===== src/rtl/nco_ctrl_pkg.sv =====
`default_nettype none
// +----------------------------------------------------------------------------+
// | Module      : nco_ctrl_pkg                                                 |
// | Description : Shared types and default widths for the NCO sweep controller |
// | Revision    : 1.0                                                          |
// +----------------------------------------------------------------------------+
package nco_ctrl_pkg;

    localparam int C_TW_WIDTH_DEF    = 32;
    localparam int C_DWELL_WIDTH_DEF = 16;

    typedef enum logic [1:0] {
        IDLE    = 2'd0,
        DWELL   = 2'd1,
        ADVANCE = 2'd2
    } state_t;

    // Encoding 3 is reserved and decodes as SINGLE.
    typedef enum logic [1:0] {
        SINGLE = 2'd0,
        REPEAT = 2'd1,
        UPDOWN = 2'd2
    } mode_t;

endpackage
`default_nettype wire


===== src/rtl/axis_sweep_ctrl_if.sv =====
`default_nettype none
// +----------------------------------------------------------------------------+
// | Module      : axis_sweep_ctrl_if                                           |
// | Description : AXI-Stream tuning-word channel towards the NCO               |
// | Revision    : 1.0                                                          |
// +----------------------------------------------------------------------------+
interface axis_sweep_ctrl_if
    import nco_ctrl_pkg::*;
#(
    parameter int TW_WIDTH = C_TW_WIDTH_DEF
) ();

    logic [TW_WIDTH-1:0] tdata;
    logic                tvalid;
    logic                tready;

    modport master (output tdata, output tvalid, input  tready);
    modport slave  (input  tdata, input  tvalid, output tready);

endinterface
`default_nettype wire


===== src/rtl/axis_sweep_dwell_cnt.sv =====
`default_nettype none
// +----------------------------------------------------------------------------+
// | Module      : axis_sweep_dwell_cnt                                         |
// | Description : Loadable dwell down-counter with zero flag                   |
// | Revision    : 1.0                                                          |
// +----------------------------------------------------------------------------+
module axis_sweep_dwell_cnt #(
    parameter int WIDTH = 16
) (
    input  wire              aclk,
    input  wire              arst,
    input  wire              i_load,
    input  wire [WIDTH-1:0]  i_load_val,
    input  wire              i_en,
    output logic             o_zero
);

    logic [WIDTH-1:0] r_cnt;

    // Saturates at zero so a stray enable cannot wrap the count.
    always_ff @(posedge aclk or posedge arst) begin
        if (arst) begin
            r_cnt <= '0;
        end else if (i_load) begin
            r_cnt <= i_load_val;
        end else if (i_en && (r_cnt != '0)) begin
            r_cnt <= r_cnt - WIDTH'(1);
        end
    end

    assign o_zero = (r_cnt == '0);

endmodule
`default_nettype wire


===== src/rtl/axis_sweep_ctrl.sv =====
`default_nettype none
// +----------------------------------------------------------------------------+
// | Module      : axis_sweep_ctrl                                              |
// | Description : Frequency-sweep sequencer driving NCO tuning words           |
// | Revision    : 1.0                                                          |
// +----------------------------------------------------------------------------+
module axis_sweep_ctrl
    import nco_ctrl_pkg::*;
#(
    parameter int TW_WIDTH    = C_TW_WIDTH_DEF,
    parameter int DWELL_WIDTH = C_DWELL_WIDTH_DEF
) (
    input  wire                    aclk,
    input  wire                    arst,
    input  wire [TW_WIDTH-1:0]     cfg_start_tw,
    input  wire [TW_WIDTH-1:0]     cfg_stop_tw,
    input  wire [TW_WIDTH-1:0]     cfg_step_tw,
    input  wire [DWELL_WIDTH-1:0]  cfg_dwell,
    input  wire [1:0]              cfg_mode,
    input  wire                    start,
    input  wire                    abort,
    axis_sweep_ctrl_if.master      m_axis_tw,
    output logic                   busy,
    output logic                   done,
    output logic [15:0]            step_idx
);

    state_t                 r_state, w_state_nxt;
    logic                   r_dir, w_dir_nxt;          // 1 = sweeping down
    logic [TW_WIDTH-1:0]    r_tdata, w_tdata_nxt;
    logic                   r_tvalid, w_tvalid_nxt;
    logic                   r_done, w_done_nxt;
    logic [15:0]            r_step_idx, w_step_idx_nxt;

    logic [TW_WIDTH-1:0]    r_sh_start, r_sh_stop, r_sh_step;
    logic [DWELL_WIDTH-1:0] r_sh_dwell;
    logic [1:0]             r_sh_mode;

    logic                   w_latch, w_emit;
    logic [TW_WIDTH-1:0]    w_emit_tw;
    logic                   w_cnt_load, w_cnt_en, w_cnt_zero;
    logic [DWELL_WIDTH-1:0] w_cnt_load_val, w_cfg_dwell_m1, w_sh_dwell_m1;
    logic [TW_WIDTH:0]      w_up_sum, w_dn_diff;
    logic                   w_up_ok, w_dn_ok;

    // Counter holds "beats remaining after this one", so dwell 0 and 1 coincide.
    assign w_cfg_dwell_m1 = (cfg_dwell  == '0) ? '0 : cfg_dwell  - DWELL_WIDTH'(1);
    assign w_sh_dwell_m1  = (r_sh_dwell == '0) ? '0 : r_sh_dwell - DWELL_WIDTH'(1);

    assign w_up_sum  = {1'b0, r_tdata} + {1'b0, r_sh_step};
    assign w_dn_diff = {1'b0, r_tdata} - {1'b0, r_sh_step};
    assign w_up_ok   = !w_up_sum[TW_WIDTH]  && (w_up_sum[TW_WIDTH-1:0]  <= r_sh_stop);
    assign w_dn_ok   = !w_dn_diff[TW_WIDTH] && (w_dn_diff[TW_WIDTH-1:0] >= r_sh_start);

    axis_sweep_dwell_cnt #(
        .WIDTH      (DWELL_WIDTH)
    ) u_dwell_cnt (
        .aclk       (aclk),
        .arst       (arst),
        .i_load     (w_cnt_load),
        .i_load_val (w_cnt_load_val),
        .i_en       (w_cnt_en),
        .o_zero     (w_cnt_zero)
    );

    always_comb begin
        w_state_nxt    = r_state;
        w_dir_nxt      = r_dir;
        w_tdata_nxt    = r_tdata;
        w_tvalid_nxt   = r_tvalid;
        w_done_nxt     = 1'b0;
        w_step_idx_nxt = r_step_idx;
        w_latch        = 1'b0;
        w_emit         = 1'b0;
        w_emit_tw      = r_tdata;
        w_cnt_load     = 1'b0;
        w_cnt_load_val = w_sh_dwell_m1;
        w_cnt_en       = 1'b0;

        if (abort) begin
            w_state_nxt  = IDLE;
            w_tdata_nxt  = '0;
            w_tvalid_nxt = 1'b0;
        end else begin
            case (r_state)
                IDLE: begin
                    if (start) begin
                        w_latch        = 1'b1;
                        w_tdata_nxt    = cfg_start_tw;
                        w_tvalid_nxt   = 1'b1;
                        w_step_idx_nxt = '0;
                        w_dir_nxt      = 1'b0;
                        w_cnt_load     = 1'b1;
                        w_cnt_load_val = w_cfg_dwell_m1;
                        w_state_nxt    = DWELL;
                    end
                end
                DWELL: begin
                    if (r_tvalid && m_axis_tw.tready) begin
                        if (w_cnt_zero) begin
                            w_state_nxt = ADVANCE;
                        end else begin
                            w_cnt_en = 1'b1;
                        end
                    end
                end
                ADVANCE: begin
                    if (!r_dir && w_up_ok) begin
                        w_emit    = 1'b1;
                        w_emit_tw = w_up_sum[TW_WIDTH-1:0];
                    end else if (r_dir || (r_sh_mode == UPDOWN)) begin
                        // Down leg, or up-down turning round at the top.
                        w_emit = 1'b1;
                        if (w_dn_ok) begin
                            w_dir_nxt = 1'b1;
                            w_emit_tw = w_dn_diff[TW_WIDTH-1:0];
                        end else begin
                            w_dir_nxt = 1'b0;
                            w_emit_tw = w_up_ok ? w_up_sum[TW_WIDTH-1:0] : r_tdata;
                        end
                    end else if (r_sh_mode == REPEAT) begin
                        w_emit    = 1'b1;
                        w_emit_tw = r_sh_start;
                    end else begin
                        w_state_nxt  = IDLE;
                        w_tdata_nxt  = '0;
                        w_tvalid_nxt = 1'b0;
                        w_done_nxt   = 1'b1;
                    end
                end
                default: begin
                    w_state_nxt  = IDLE;
                    w_tdata_nxt  = '0;
                    w_tvalid_nxt = 1'b0;
                end
            endcase
        end

        if (w_emit) begin
            w_state_nxt = DWELL;
            w_tdata_nxt = w_emit_tw;
            w_cnt_load  = 1'b1;
            if (w_emit_tw != r_tdata) begin
                w_step_idx_nxt = r_step_idx + 16'd1;
            end
        end
    end

    always_ff @(posedge aclk or posedge arst) begin
        if (arst) begin
            r_state    <= IDLE;
            r_dir      <= 1'b0;
            r_tdata    <= '0;
            r_tvalid   <= 1'b0;
            r_done     <= 1'b0;
            r_step_idx <= '0;
            r_sh_start <= '0;
            r_sh_stop  <= '0;
            r_sh_step  <= '0;
            r_sh_dwell <= '0;
            r_sh_mode  <= '0;
        end else begin
            r_state    <= w_state_nxt;
            r_dir      <= w_dir_nxt;
            r_tdata    <= w_tdata_nxt;
            r_tvalid   <= w_tvalid_nxt;
            r_done     <= w_done_nxt;
            r_step_idx <= w_step_idx_nxt;
            if (w_latch) begin
                r_sh_start <= cfg_start_tw;
                r_sh_stop  <= cfg_stop_tw;
                r_sh_step  <= cfg_step_tw;
                r_sh_dwell <= cfg_dwell;
                r_sh_mode  <= cfg_mode;
            end
        end
    end

    assign m_axis_tw.tdata  = r_tdata;
    assign m_axis_tw.tvalid = r_tvalid;
    assign busy             = (r_state != IDLE);
    assign done             = r_done;
    assign step_idx         = r_step_idx;

endmodule
`default_nettype wire

===== src/flat_wrapper.sv =====
// flat-port wrapper written by rule: the top's interface ports become plain ports
module axis_sweep_ctrl_flat import nco_ctrl_pkg::*;
#(
    parameter int TW_WIDTH    = C_TW_WIDTH_DEF,
    parameter int DWELL_WIDTH = C_DWELL_WIDTH_DEF
)
  (aclk, arst, cfg_start_tw, cfg_stop_tw, cfg_step_tw, cfg_dwell, cfg_mode, start, abort, busy, done, step_idx, m_axis_tw_tdata, m_axis_tw_tvalid, m_axis_tw_tready);
  axis_sweep_ctrl_if #(.TW_WIDTH(TW_WIDTH)) m_axis_tw_i ();
  input  wire aclk;
  input  wire arst;
  input  wire [TW_WIDTH-1:0] cfg_start_tw;
  input  wire [TW_WIDTH-1:0] cfg_stop_tw;
  input  wire [TW_WIDTH-1:0] cfg_step_tw;
  input  wire [DWELL_WIDTH-1:0] cfg_dwell;
  input  wire [1:0] cfg_mode;
  input  wire start;
  input  wire abort;
  output logic busy;
  output logic done;
  output logic [15:0] step_idx;
  output wire logic [$bits(m_axis_tw_i.tdata)-1:0] m_axis_tw_tdata;
  output wire logic [$bits(m_axis_tw_i.tvalid)-1:0] m_axis_tw_tvalid;
  input wire logic [$bits(m_axis_tw_i.tready)-1:0] m_axis_tw_tready;
  assign m_axis_tw_tdata = m_axis_tw_i.tdata;
  assign m_axis_tw_tvalid = m_axis_tw_i.tvalid;
  assign m_axis_tw_i.tready = m_axis_tw_tready;
  axis_sweep_ctrl #(.TW_WIDTH(TW_WIDTH), .DWELL_WIDTH(DWELL_WIDTH)) u_core (.aclk(aclk), .arst(arst), .cfg_start_tw(cfg_start_tw), .cfg_stop_tw(cfg_stop_tw), .cfg_step_tw(cfg_step_tw), .cfg_dwell(cfg_dwell), .cfg_mode(cfg_mode), .start(start), .abort(abort), .m_axis_tw(m_axis_tw_i), .busy(busy), .done(done), .step_idx(step_idx));
endmodule

===== config.mk =====
export PLATFORM = asap7
export DESIGN_NAME = axis_sweep_ctrl_flat
export DESIGN_NICKNAME = d
export VERILOG_FILES = /design/src/rtl/nco_ctrl_pkg.sv /design/src/rtl/axis_sweep_ctrl_if.sv /design/src/rtl/axis_sweep_dwell_cnt.sv /design/src/rtl/axis_sweep_ctrl.sv /design/src/flat_wrapper.sv
export SDC_FILE = /design/constraint.sdc
export NUM_CORES = 1
export LEC_CHECK = 0
export BUFFER_PORTS_ARGS = -buffer_cell BUFx2_ASAP7_75t_R
export CORE_MARGIN = 1
export CORE_UTILIZATION = 40
export CORNER = TC
export CTS_CLUSTER_DIAMETER = 15
export DETAILED_ROUTE_END_ITERATION = 16
export GPL_ROUTABILITY_DRIVEN = 1
export PLACE_DENSITY = 0.66
export SLEW_MARGIN = 0
export SYNTH_ARGS = -nofsm -noshare
export SYNTH_HDL_FRONTEND = slang
export SYNTH_SLANG_ARGS = --single-unit

===== constraint.sdc =====
# times in ps, capacitances in fF
create_clock -name aclk -period 1129 [get_ports aclk]
set_input_delay 112.9 -clock aclk [delete_from_list [all_inputs] [get_ports aclk]]
set_output_delay 112.9 -clock aclk [all_outputs]
set_load 0.5 [all_outputs]

==> results of run 1 <==
-- worst min-delay path by stage --
stage	to	slack [ps]	cells past startpoint
floorplan	u_core.r_sh_stop[22]	62	1
global placement	u_core.step_idx[15]	73	3
detailed placement	u_core.step_idx[15]	74	3
CTS	u_core.r_sh_stop[22]	38	3
global route	u_core.r_sh_stop[9]	33	2
finish	u_core.r_sh_stop[22]	36	3
-- power by group --
part	internal, mW	switching, mW	leakage (nW)	total, mW
registers	0.205	0.0579	32.4	0.263
clock network	0.114	0.104	11.5	0.218
logic	0.361	0.410	207	0.771
total	0.679	0.572	251	1.25
-- area by class of cell --
cell class | count | area [sq um]
multi-input cells | 1858 | 209.6
tie cells | 183 | 8.004
inverters | 137 | 6.036
flip-flops and latches | 183 | 69.37
fillers | 3701 | 408.5
clock buffers | 17 | 5.307
clock inverters | 15 | 4.053
repair buffers | 211 | 16.64
well taps | 251 | 7.319
-- worst reg2reg max path: stages, from the launching register on --
cell and delay (ps):
DFFASRHQNx1 77, INVx1 45, FAx1 36, MAJx2 37, OAI21x1 25, AOI211x1 62, OA211x2 64, XNOR2x1 39
XNOR2x1 30, OR5x1 48, OR4x2 61, NOR2x2 24, AOI221x1 35, OA21x2 68, BUFx3 56, OR3x1 42
OA211x2 38, OA211x2 37, OR5x1 49, AO211x2 25, OR4x1 38, AOI211x1 22, BUFx6f 35, NOR3x1 56
NOR3x1 19
-- stage by stage --
step                      power (mW)  hold slack (ps)  cell area (sq um)  worst slack [ps]
after floorplan               0.9203            62.12              305.6             233.6
final                          1.251            35.56              326.3             38.33
after detailed placement       1.020            74.40              316.5             67.95
after global routing           1.282            32.58              326.3             19.74
after CTS                      1.239            38.46              325.9             59.83
after global placement         1.012            73.16              316.3             83.50
-- cell families (layout without fill, tap and decap cells) --
kind of cell	Yosys count	after routing	share of synthesized area
DFF	183	183	0.2331
xor gates and xnor gates	162	162	0.08750
other	1	183	0.0001470
AOI/OAI and AO/OA	840	840	0.3384
adders and majority gates	44	44	0.02014
and+or+nand+nor	812	812	0.2583
buffers and inverters	302	380	0.06241
-- cells in the final DEF (no fill, tap or decap), types with 22 or more instances in the layout --
| cell type | count |
|---|---|
| BUFx3 | 37 |
| AO221x1 | 52 |
| AO32x1 | 38 |
| TIEHIx1 | 183 |
| OAI21x1 | 52 |
| AO22x1 | 30 |
| NOR3x1 | 24 |
| AND2x2 | 139 |
| XOR2x2 | 49 |
| MAJx2 | 41 |
| XNOR2x2 | 109 |
| NOR2x1 | 47 |
| AO21x1 | 179 |
| AND3x1 | 92 |
| AO211x2 | 24 |
| OR3x1 | 82 |
| OR2x2 | 76 |
| INVx1 | 136 |
| OA21x2 | 207 |
| NAND2x1 | 181 |
| AOI21x1 | 56 |
| OA211x2 | 93 |
| AND4x1 | 61 |
| OR4x1 | 62 |
| DFFASRHQNx1 | 183 |
| AOI211x1 | 22 |
| BUFx2 | 169 |
-- per-layer routing --
layer | global-route usage | share of wire | wire length, um
M4 | 0.03871 | 0.14 | 1295
M3 | 0.2606 | 0.48 | 4628
M6 | 0 | 0.00010 | 1
M2 | 0.2958 | 0.34 | 3241
M7 | 0.001039 | 0.00084 | 8
M5 | 0.03724 | 0.040 | 379
-- flip-flops by register name, summed over array words and instances (netlist names) --
name and count:
u_core.r_sh_mode 2, u_core.m_axis_tw.tdata 32, u_core.u_dwell_cnt.r_cnt 16, u_core.r_dir 1
u_core.r_sh_dwell 16, u_core.r_sh_step 32, u_core.r_sh_start 32, u_core.step_idx 16
u_core.r_state 2, u_core.done 1, u_core.m_axis_tw.tvalid 1, u_core.r_sh_stop 32
==> results_dict.tcl, run 1 <==
set metrics [dict create \
    slowest_stage "DFFASRHQNx1" \
    io_buffers 169 \
    post_cts_resized 0 \
    globalRoute.totalOverflow 0 \
    r2r_end "u_core.step_idx[9]" \
    ys_top_cells_by_count "OA21x2 (207), DFFASRHQNx1 (183), NAND2x1 (181)" \
    drcViolationCount 0 \
    path_depth 24 \
    startpoint_type "register" \
    finalCriticalPeriod_ps 1091 \
    yosysTopAreaCell "DFFASRHQNx1" \
    syn_to_final_growth_pct 9.656 \
    grt_pass1_vias 22330 \
    r2r_start "u_core.m_axis_tw.tdata[1]" \
    grt_pass1_wl_mm 13.68 \
    placed_cells 2822 \
    slew_viol_final 0 \
    gp_congestion 0.6619 \
    vias 26060 \
    grt_start_max_net_pins 76 \
    reg2reg_depth 24 \
    holdBufCountCts 0 \
    critical_path.startpoint "u_core.m_axis_tw.tdata[1]" \
    status "finished clean" \
    worst-r2r-setup-slack_ps 38 \
    seq_area_frac_synth 0.2331 \
    fin_setup_tns_ps 0 \
    yosysMostFrequentCell "OA21x2" \
    finalNetCount 2713 \
    syn_area_sq_um 297.6 \
    powerDensity_nw_per_um2 3833 \
    first_pass_iters 5 \
    slew_headroom 0.2244 \
    synth_top_area_frac 0.2331 \
    crit_required_ps 1195 \
    maxCapViolations 0 \
    first_iter_violations 676 \
    postCtsSetupBuffers 0 \
    ios 170 \
    synth_warnings 1 \
    path_delay_family "compound AO/OA/AOI/OAI gates" \
    slowest_delay_ps 77 \
    end_kind "register" \
    postSynthAreaPerCell_sq_um 0.1270 \
    worst_clock_skew_ps 17.43 \
    leakagePower_nw 250.8 \
    ys_types 50 \
    synthCells 2344 \
    clk_latency_ps 97 \
    crit_chain "INVx1 -> FAx1 -> MAJx2 -> OAI21x1 -> AOI211x1 -> OA211x2 -> XNOR2x1 -> XNOR2x1 -> OR5x1 -> OR4x2 -> NOR2x2 -> AOI221x1 -> OA21x2 -> BUFx3 -> OR3x1 -> OA211x2 -> OA211x2 -> OR5x1 -> AO211x2 -> OR4x1 -> AOI211x1 -> BUFx6f -> NOR3x1 -> NOR3x1" \
    numCtsBuffers 17 \
    rsz0062_at_grt "false" \
    hold_path_startpoint "cfg_stop_tw[22]" \
    clkSinkCount 183 \
    ant_nets 0 \
    worstPathArrival_ps 1157 \
    num_antenna_cells 0 \
    die_w_um 29.28 \
    fmaxAchievable_mhz 916.9 \
    wirelength_mm 9.554 \
    cts_tree "built" \
    final_util 0.4441 \
    track_usage 0.1296 \
    rows 100 \
    htreeDepth 4 \
    critPathKind "register to register" \
    crit_top_cell "OA211x2" \
    cp_max_fo 30 \
    hold_violations 0 \
    setup-violations-final 0 \
    ys.flop_type "DFFASRHQNx1" \
    wire_per_inst_um 3.346 \
    hpwl_mm 7.474 \
    cts_root_buf "BUFx8" \
    synthArstFlopShare 1.000 \
    timing.critical_path.buf_inv 3 \
    core_sq_um 734.8 \
    crit_path_end "u_core.step_idx[9]" \
    finalCritPeriodShare 0.9660 \
    via_per_inst 9.129 \
    hold_path.class "input port to register" \
    max-vdd-ir-drop_mv 2.524 \
    clk_pin_slew_ps 19 \
    synth_area_leaders "DFFASRHQNx1 (23%), OA21x2 (7.1%), XNOR2x2 (5.9%)" \
    start_util 0.4050 \
    cts_max_path_buffers 2 \
    dieArea_sq_um 857.1 \
    ys_ff_latch 183 \
    layout.cells.non_filler 2855 \
    die_y_um 29.28 \
    drive_gt1_frac 0.3998 \
    tightestPinTransition_ps 248.2 \
]
Power figures use the tool's default switching activity.
==> run 2, diff against run 1 <==
--- a/config.mk
+++ b/config.mk
@@ -16,4 +16,6 @@
 export SLEW_MARGIN = 0
 export SYNTH_ARGS = -nofsm -noshare
 export SYNTH_HDL_FRONTEND = slang
+export SYNTH_HIERARCHICAL = 1
+export SYNTH_MINIMUM_KEEP_SIZE = 0
 export SYNTH_SLANG_ARGS = --single-unit
==> results_dict.tcl, run 2 <==
set metrics [dict create \
    hpwl_mm 7.662 \
    hold_path.class "input port to async pin" \
    synth_area_leaders "DFFASRHQNx1 (23%), OA21x2 (7.5%), XNOR2x2 (5.6%)" \
    powerDensity_nw_per_um2 4339 \
    dr_wl_m3_mm 4.946 \
    postCtsSetupBuffers 0 \
    hold_slack_ps 41.29 \
    vias 26880 \
    worst_clock_skew_ps 10.24 \
    leakagePower_nw 245.1 \
    slew_headroom 0.09479 \
    wirelength_mm 10.01 \
    switching_share 0.4751 \
    rows 102 \
    ys.flop_type "DFFASRHQNx1" \
    status "finished clean" \
    synth_top_area_frac 0.2262 \
    yosysMostFrequentCell "OA21x2" \
    synthSimpleGateAreaFrac 0.2549 \
    finalCriticalPeriod_ps 1077 \
    start_util 0.4029 \
    slew_viol_final 0 \
    synthCells 2427 \
    power_frac_seq 0.186 \
    rsz0062_at_grt "false" \
    ys_top_cells_by_count "OA21x2 (224), AO21x1 (190), NAND2x1 (190)" \
    yosysTopAreaCell "DFFASRHQNx1" \
    syn_to_final_growth_pct 8.731 \
    setup_slack_ps 52.43 \
    cp_max_fo 30 \
    ant_nets 0 \
    grt_start_max_net_pins 145 \
    grt_pass1_vias 22810 \
    placed_cells 2891 \
    numCtsBuffers 17 \
    synth_compound_area_frac 0.3544 \
    synth_fa_ha_area_frac 0.01502 \
    synthArstFlopShare 1.000 \
    ys_types 52 \
    fillers 3797 \
    first_iter_violations 683 \
    cts_root_buf "BUFx8" \
    layout.cells.non_filler 2925 \
    wire_per_inst_um 3.422 \
    die_y_um 29.69 \
    clkPwrFrac 0.151 \
    grt_pass1_wl_mm 14.25 \
    track_usage 0.1310 \
    gp_congestion 0.6668 \
    p_sw_uw 687.5 \
    postSynthAreaPerCell_sq_um 0.1264 \
    wl_m2_mm 3.332 \
    final_cell_mix "OA21x2 (224), NAND2x1 (190), AO21x1 (190), DFFASRHQNx1 (183), TIEHIx1 (183)" \
    mostFrequentLayoutCell "OA21x2" \
    ios 170 \
    synth_comb_area_leader "compound AO/OA/AOI/OAI gates" \
    post_cts_resized 0 \
    setup-violations-final 0 \
    finalNetCount 2777 \
    die_w_um 29.69 \
    hold_violations 0 \
    pwr-share-comb 0.662 \
    synth_xor_area_frac 0.08028 \
    via_per_inst 9.190 \
    drcViolationCount 0 \
    htreeDepth 4 \
    max-vdd-ir-drop_mv 2.146 \
    seq_area_frac_synth 0.2262 \
    cts_tree "built" \
    dieArea_sq_um 881.6 \
    syn_area_sq_um 306.7 \
    first_pass_iters 6 \
    ys_ff_latch 183 \
    p_int_uw 759.4 \
    end_kind "register" \
    tightestPinTransition_ps 289.7 \
    critPathKind "register to register" \
    synth_warnings 34 \
    finalCritPeriodShare 0.9536 \
    pre_cts_slack_ps 84.20 \
    fmaxAchievable_mhz 928.9 \
    clk_pin_slew_ps 22 \
    startpoint_type "register" \
    dr_wl_m4_mm 1.381 \
    core_sq_um 761.4 \
    worstPathArrival_ps 1143 \
    maxCapViolations 0 \
    holdBufCountCts 0 \
    io_buffers 169 \
    fin_setup_tns_ps 0 \
    globalRoute.totalOverflow 0 \
    num_antenna_cells 0 \
    drive_gt1_frac 0.3867 \
    crit_required_ps 1195 \
    clk_latency_ps 88 \
    clkSinkCount 183 \
    cts_max_path_buffers 2 \
]
## run 2: cell types whose count changed after synthesis, moves of 11 or more
| cell | previous run | this run |
|---|---|---|
| OA21x2 | 207 | 224 |
| OA31x2 | 7 | 21 |
| AO21x1 | 179 | 190 |
| OR3x1 | 82 | 65 |
| AO211x2 | 24 | 13 |
| OAI21x1 | 52 | 73 |
| NOR2x1 | 47 | 68 |
| INVx1 | 137 | 154 |
| AND4x1 | 61 | 49 |
## run 2: path summary, 6_finish.rpt
path,slack [ps],from,endpoint,cells after the start
max reg2reg,52,u_core/m_axis_tw.tdata[2],u_core/step_idx[13],21
min,41,arst,u_core/r_sh_dwell[0],2
max,52,u_core/m_axis_tw.tdata[2],u_core/step_idx[13],21
min reg2reg,67,u_core/r_sh_stop[8],u_core/r_sh_stop[8],1
min in group aclk,46,cfg_stop_tw[15],u_core/r_sh_stop[15],3
max in group asynchronous,926,arst,u_core/m_axis_tw.tdata[13],3
## run 2: power by group through the flow
stage	combinational [mW]	clock (mW)	sequential, mW
after floorplan	0.848	0	0.237
after global placement	0.926	0	0.271
after detailed placement	0.933	0	0.272
after CTS	0.937	0.220	0.268
after global routing	0.978	0.227	0.272
final	0.958	0.219	0.270
## run 2: layout make-up
| class | count | area, sq um | share of cell area |
|---|---|---|---|
| sequential | 183 | 69.37 | 0.2080 |
| tap | 256 | 7.465 | 0.02238 |
| multi-input combinational | 1910 | 216.1 | 0.6480 |
| clock buffer | 19 | 5.686 | 0.01705 |
| tie | 183 | 8.004 | 0.02400 |
| inverter | 154 | 6.780 | 0.02033 |
| timing repair buffer | 207 | 16.87 | 0.05058 |
| clock inverter | 13 | 3.222 | 0.009661 |
## run 2: layer usage
metal / part of all wire / GRT usage / vias to the layer above
M1: - / - / 9175
M2: 0.33 / 0.2892 / 14930
M3: 0.49 / 0.2691 / 2479
M4: 0.14 / 0.04715 / 293
M5: 0.035 / 0.03302 / 2
M6: 0 / 0 / 0
M7: 0 / 0 / -
## run 2: cell families after synthesis
family	count (synthesis)
AOI/OAI and AO/OA	899
DFF	183
adders and majority gates	34
and+or+nand+nor	824
buffers and inverters	332
xor gates and xnor gates	153
other	2
## run 2: critical path: stages, from the launching register on
cell         delay (ps)
DFFASRHQNx1         103
NAND2x1              35
AO211x2              42
AND5x1               81
OR4x1                31
AND5x1               65
XNOR2x2              44
OR5x1                46
OR5x1                61
OR3x1                37
OR3x2                46
OA21x2               65
AND2x2               44
OR4x1                37
AO21x1               31
AO221x1              33
OR5x1                49
NOR3x1               19
AND3x1               66
BUFx6f               42
OA211x2              33
AO21x1               16
## run 2: stage by stage
| step | util | cell area [sq um] | power [mW] |
|---|---|---|---|
| after floorplan | - | 314.7 | 1.085 |
| after global placement | 0.4248 | 323.5 | 1.197 |
| after detailed placement | 0.4252 | 323.7 | 1.205 |
| after CTS | 0.4369 | 332.7 | 1.425 |
| after global routing | 0.4380 | 333.5 | 1.477 |
| final | 0.4380 | 333.5 | 1.447 |
==> run 3, diff against run 2 <==
--- a/config.mk
+++ b/config.mk
@@ -7,12 +7,13 @@
 export LEC_CHECK = 0
 export BUFFER_PORTS_ARGS = -buffer_cell BUFx2_ASAP7_75t_R
 export CORE_MARGIN = 1
-export CORE_UTILIZATION = 40
+export CORE_UTILIZATION = 55
 export CORNER = TC
+export CTS_BUF_LIST = BUFx8_ASAP7_75t_R
 export CTS_CLUSTER_DIAMETER = 15
 export DETAILED_ROUTE_END_ITERATION = 16
 export GPL_ROUTABILITY_DRIVEN = 1
-export PLACE_DENSITY = 0.66
+export PLACE_DENSITY = 0.83
 export SLEW_MARGIN = 0
 export SYNTH_ARGS = -nofsm -noshare
 export SYNTH_HDL_FRONTEND = slang
==> results_dict.tcl, run 3 (synthesis results as in run 2) <==
set metrics [dict create \
    cp_max_fo 26 \
    wirelength_mm 9.218 \
    maxCapViolations 0 \
    mostFrequentLayoutCell "OA21x2" \
    cts_root_buf "BUFx8" \
    via_per_inst 9.597 \
    status "finished clean" \
    gp_congestion 0.7125 \
    slew_viol_final 0 \
    p_int_uw 703.5 \
    r2r_start "u_core/r_sh_step[2]" \
    first_pass_iters 5 \
    end_kind "register" \
    dpl-instance-area_sq_um 320.3 \
    holdBufCountCts 0 \
    die_w_um 25.62 \
    core_sq_um 553.0 \
    final_area_sq_um 327.2 \
    grt_start_max_net_pins 109 \
    worstPathArrival_ps 1135 \
    r2r_end "u_core/step_idx[13]" \
    powerDensity_nw_per_um2 4213 \
    hold_violations 0 \
    setup_slack_ps 49.89 \
    wire_per_inst_um 3.255 \
    power_frac_seq 0.196 \
    reg2reg_depth 22 \
    hpwl_mm 7.018 \
    tightestPinTransition_ps 292.5 \
    finalCritPeriodShare 0.9558 \
    globalRoute.totalOverflow 0 \
    drcViolationCount 0 \
    pwr-share-comb 0.693 \
    pre_cts_slack_ps 89.85 \
    worst-r2r-setup-slack_ps 50 \
    startpoint_type "register" \
    clk_pin_slew_ps 27 \
    drive_gt1_frac 0.3841 \
    rsz0062_at_grt "false" \
    grt_pass1_wl_mm 13.32 \
    setup-violations-final 0 \
    critPathKind "register to register" \
    ios 170 \
    leakagePower_nw 237.3 \
    syn_to_final_growth_pct 6.668 \
    grt_pass1_vias 23480 \
    fin_setup_tns_ps 0 \
    finalCriticalPeriod_ps 1079 \
    cts_tree "built" \
    start_util 0.5547 \
    finalNetCount 2766 \
    first_iter_violations 788 \
    hold_path_startpoint "cfg_step_tw[0]" \
    rows 87 \
    final_util 0.5916 \
    postCtsSetupBuffers 0 \
    clkSinkCount 183 \
    numCtsBuffers 17 \
    post_cts_resized 0 \
    worst_clock_skew_ps 9.215 \
    fmaxAchievable_mhz 926.7 \
    dieArea_sq_um 656.2 \
    htreeDepth 4 \
    p_sw_uw 674.8 \
    hold_path.class "input port to register" \
    vias 27180 \
    io_buffers 169 \
    track_usage 0.1650 \
    clk_latency_ps 77 \
    final_cell_mix "OA21x2 (224), NAND2x1 (190), AO21x1 (190), DFFASRHQNx1 (183), TIEHIx1 (183)" \
    crit_required_ps 1185 \
    clkPwrFrac 0.111 \
    max-vdd-ir-drop_mv 1.631 \
    min_to "u_core/r_sh_step[0]" \
    ant_nets 0 \
    die_y_um 25.62 \
    slew_headroom 0.08609 \
    hold_depth 2 \
    switching_share 0.4895 \
    num_antenna_cells 0 \
    cts_max_path_buffers 2 \
]
run 3: cell types whose count changed in the layout (fill, tap and decap cells not counted), moves of 2 or more:
cell / previous run / this run
BUFx3: 28 / 21
BUFx16f: 16 / 0
CKINVDCx8: 3 / 1
BUFx10: 2 / 0
BUFx8: 2 / 18
BUFx6f: 7 / 5
run 3: area by class of cell:
type | count | area, sq um
clock buffers | 18 | 3.149
clock inverters | 14 | 3.368
fillers | 2885 | 225.8
inverters | 154 | 6.780
multi-input cells | 1910 | 216.1
flip-flops and latches | 183 | 69.37
well taps | 174 | 5.074
tie cells | 183 | 8.004
repair buffers | 196 | 15.32
run 3: through the flow:
step                power, mW  cells  hold WS (ps)
global placement        1.184   2797         69.22
finish                  1.378   2832         55.25
CTS                     1.349   2831         53.47
floorplan               1.085   2608         61.28
detailed placement      1.196   2799         69.79
global route            1.401   2832         51.66
run 3: critical path, cell delays in order, from the launching register on:
cell and delay, ps:
DFFASRHQNx1 103, NAND2x1 40, AO211x2 43, AND5x1 79, OR4x1 30, AND5x1 66, XNOR2x2 45, OR5x1 45
OR5x1 61, NOR3x1 21, AO221x1 46, OAI21x1 64, BUFx6f 51, AND2x2 29, OR3x1 28, AO221x1 37
AO32x1 34, OR5x1 52, NOR3x1 20, AND3x1 30, BUFx3 48, OA211x2 44, AO21x1 17
run 3: worst max path at each step:
| stage | start | end | slack [ps] | cells after the start |
|---|---|---|---|---|
| global route | u_core/r_sh_step[2] | u_core/step_idx[13] | 41 | 22 |
| finish | u_core/r_sh_step[2] | u_core/step_idx[13] | 50 | 22 |
| global placement | u_core/r_sh_step[2] | u_core/step_idx[8] | 107 | 22 |
| floorplan | u_core/m_axis_tw.tdata[1] | u_core/step_idx[7] | 236 | 26 |
| CTS | u_core/r_sh_step[2] | u_core/step_idx[13] | 85 | 22 |
| detailed placement | u_core/r_sh_step[2] | u_core/step_idx[8] | 90 | 22 |
run 3: power groups by stage:
| stage | Combinational, mW | Sequential [mW] | Clock (mW) |
|---|---|---|---|
| global route | 0.970 | 0.272 | 0.159 |
| finish | 0.955 | 0.270 | 0.154 |
| global placement | 0.913 | 0.271 | 0 |
| floorplan | 0.848 | 0.237 | 0 |
| detailed placement | 0.924 | 0.272 | 0 |
| CTS | 0.928 | 0.268 | 0.153 |
run 3: routing by layer:
| layer | routed length, um | global-route usage | part of all wire | up-vias |
|---|---|---|---|---|
| M2 | 2688 | 0.3549 | 0.29 | 14410 |
| M1 | - | - | - | 9152 |
| M3 | 4400 | 0.3301 | 0.48 | 3098 |
| M4 | 1617 | 0.06662 | 0.18 | 507 |
| M5 | 499 | 0.05706 | 0.054 | 14 |
| M7 | 0 | 0 | 0 | - |
| M6 | 12 | 0 | 0.0013 | 0 |
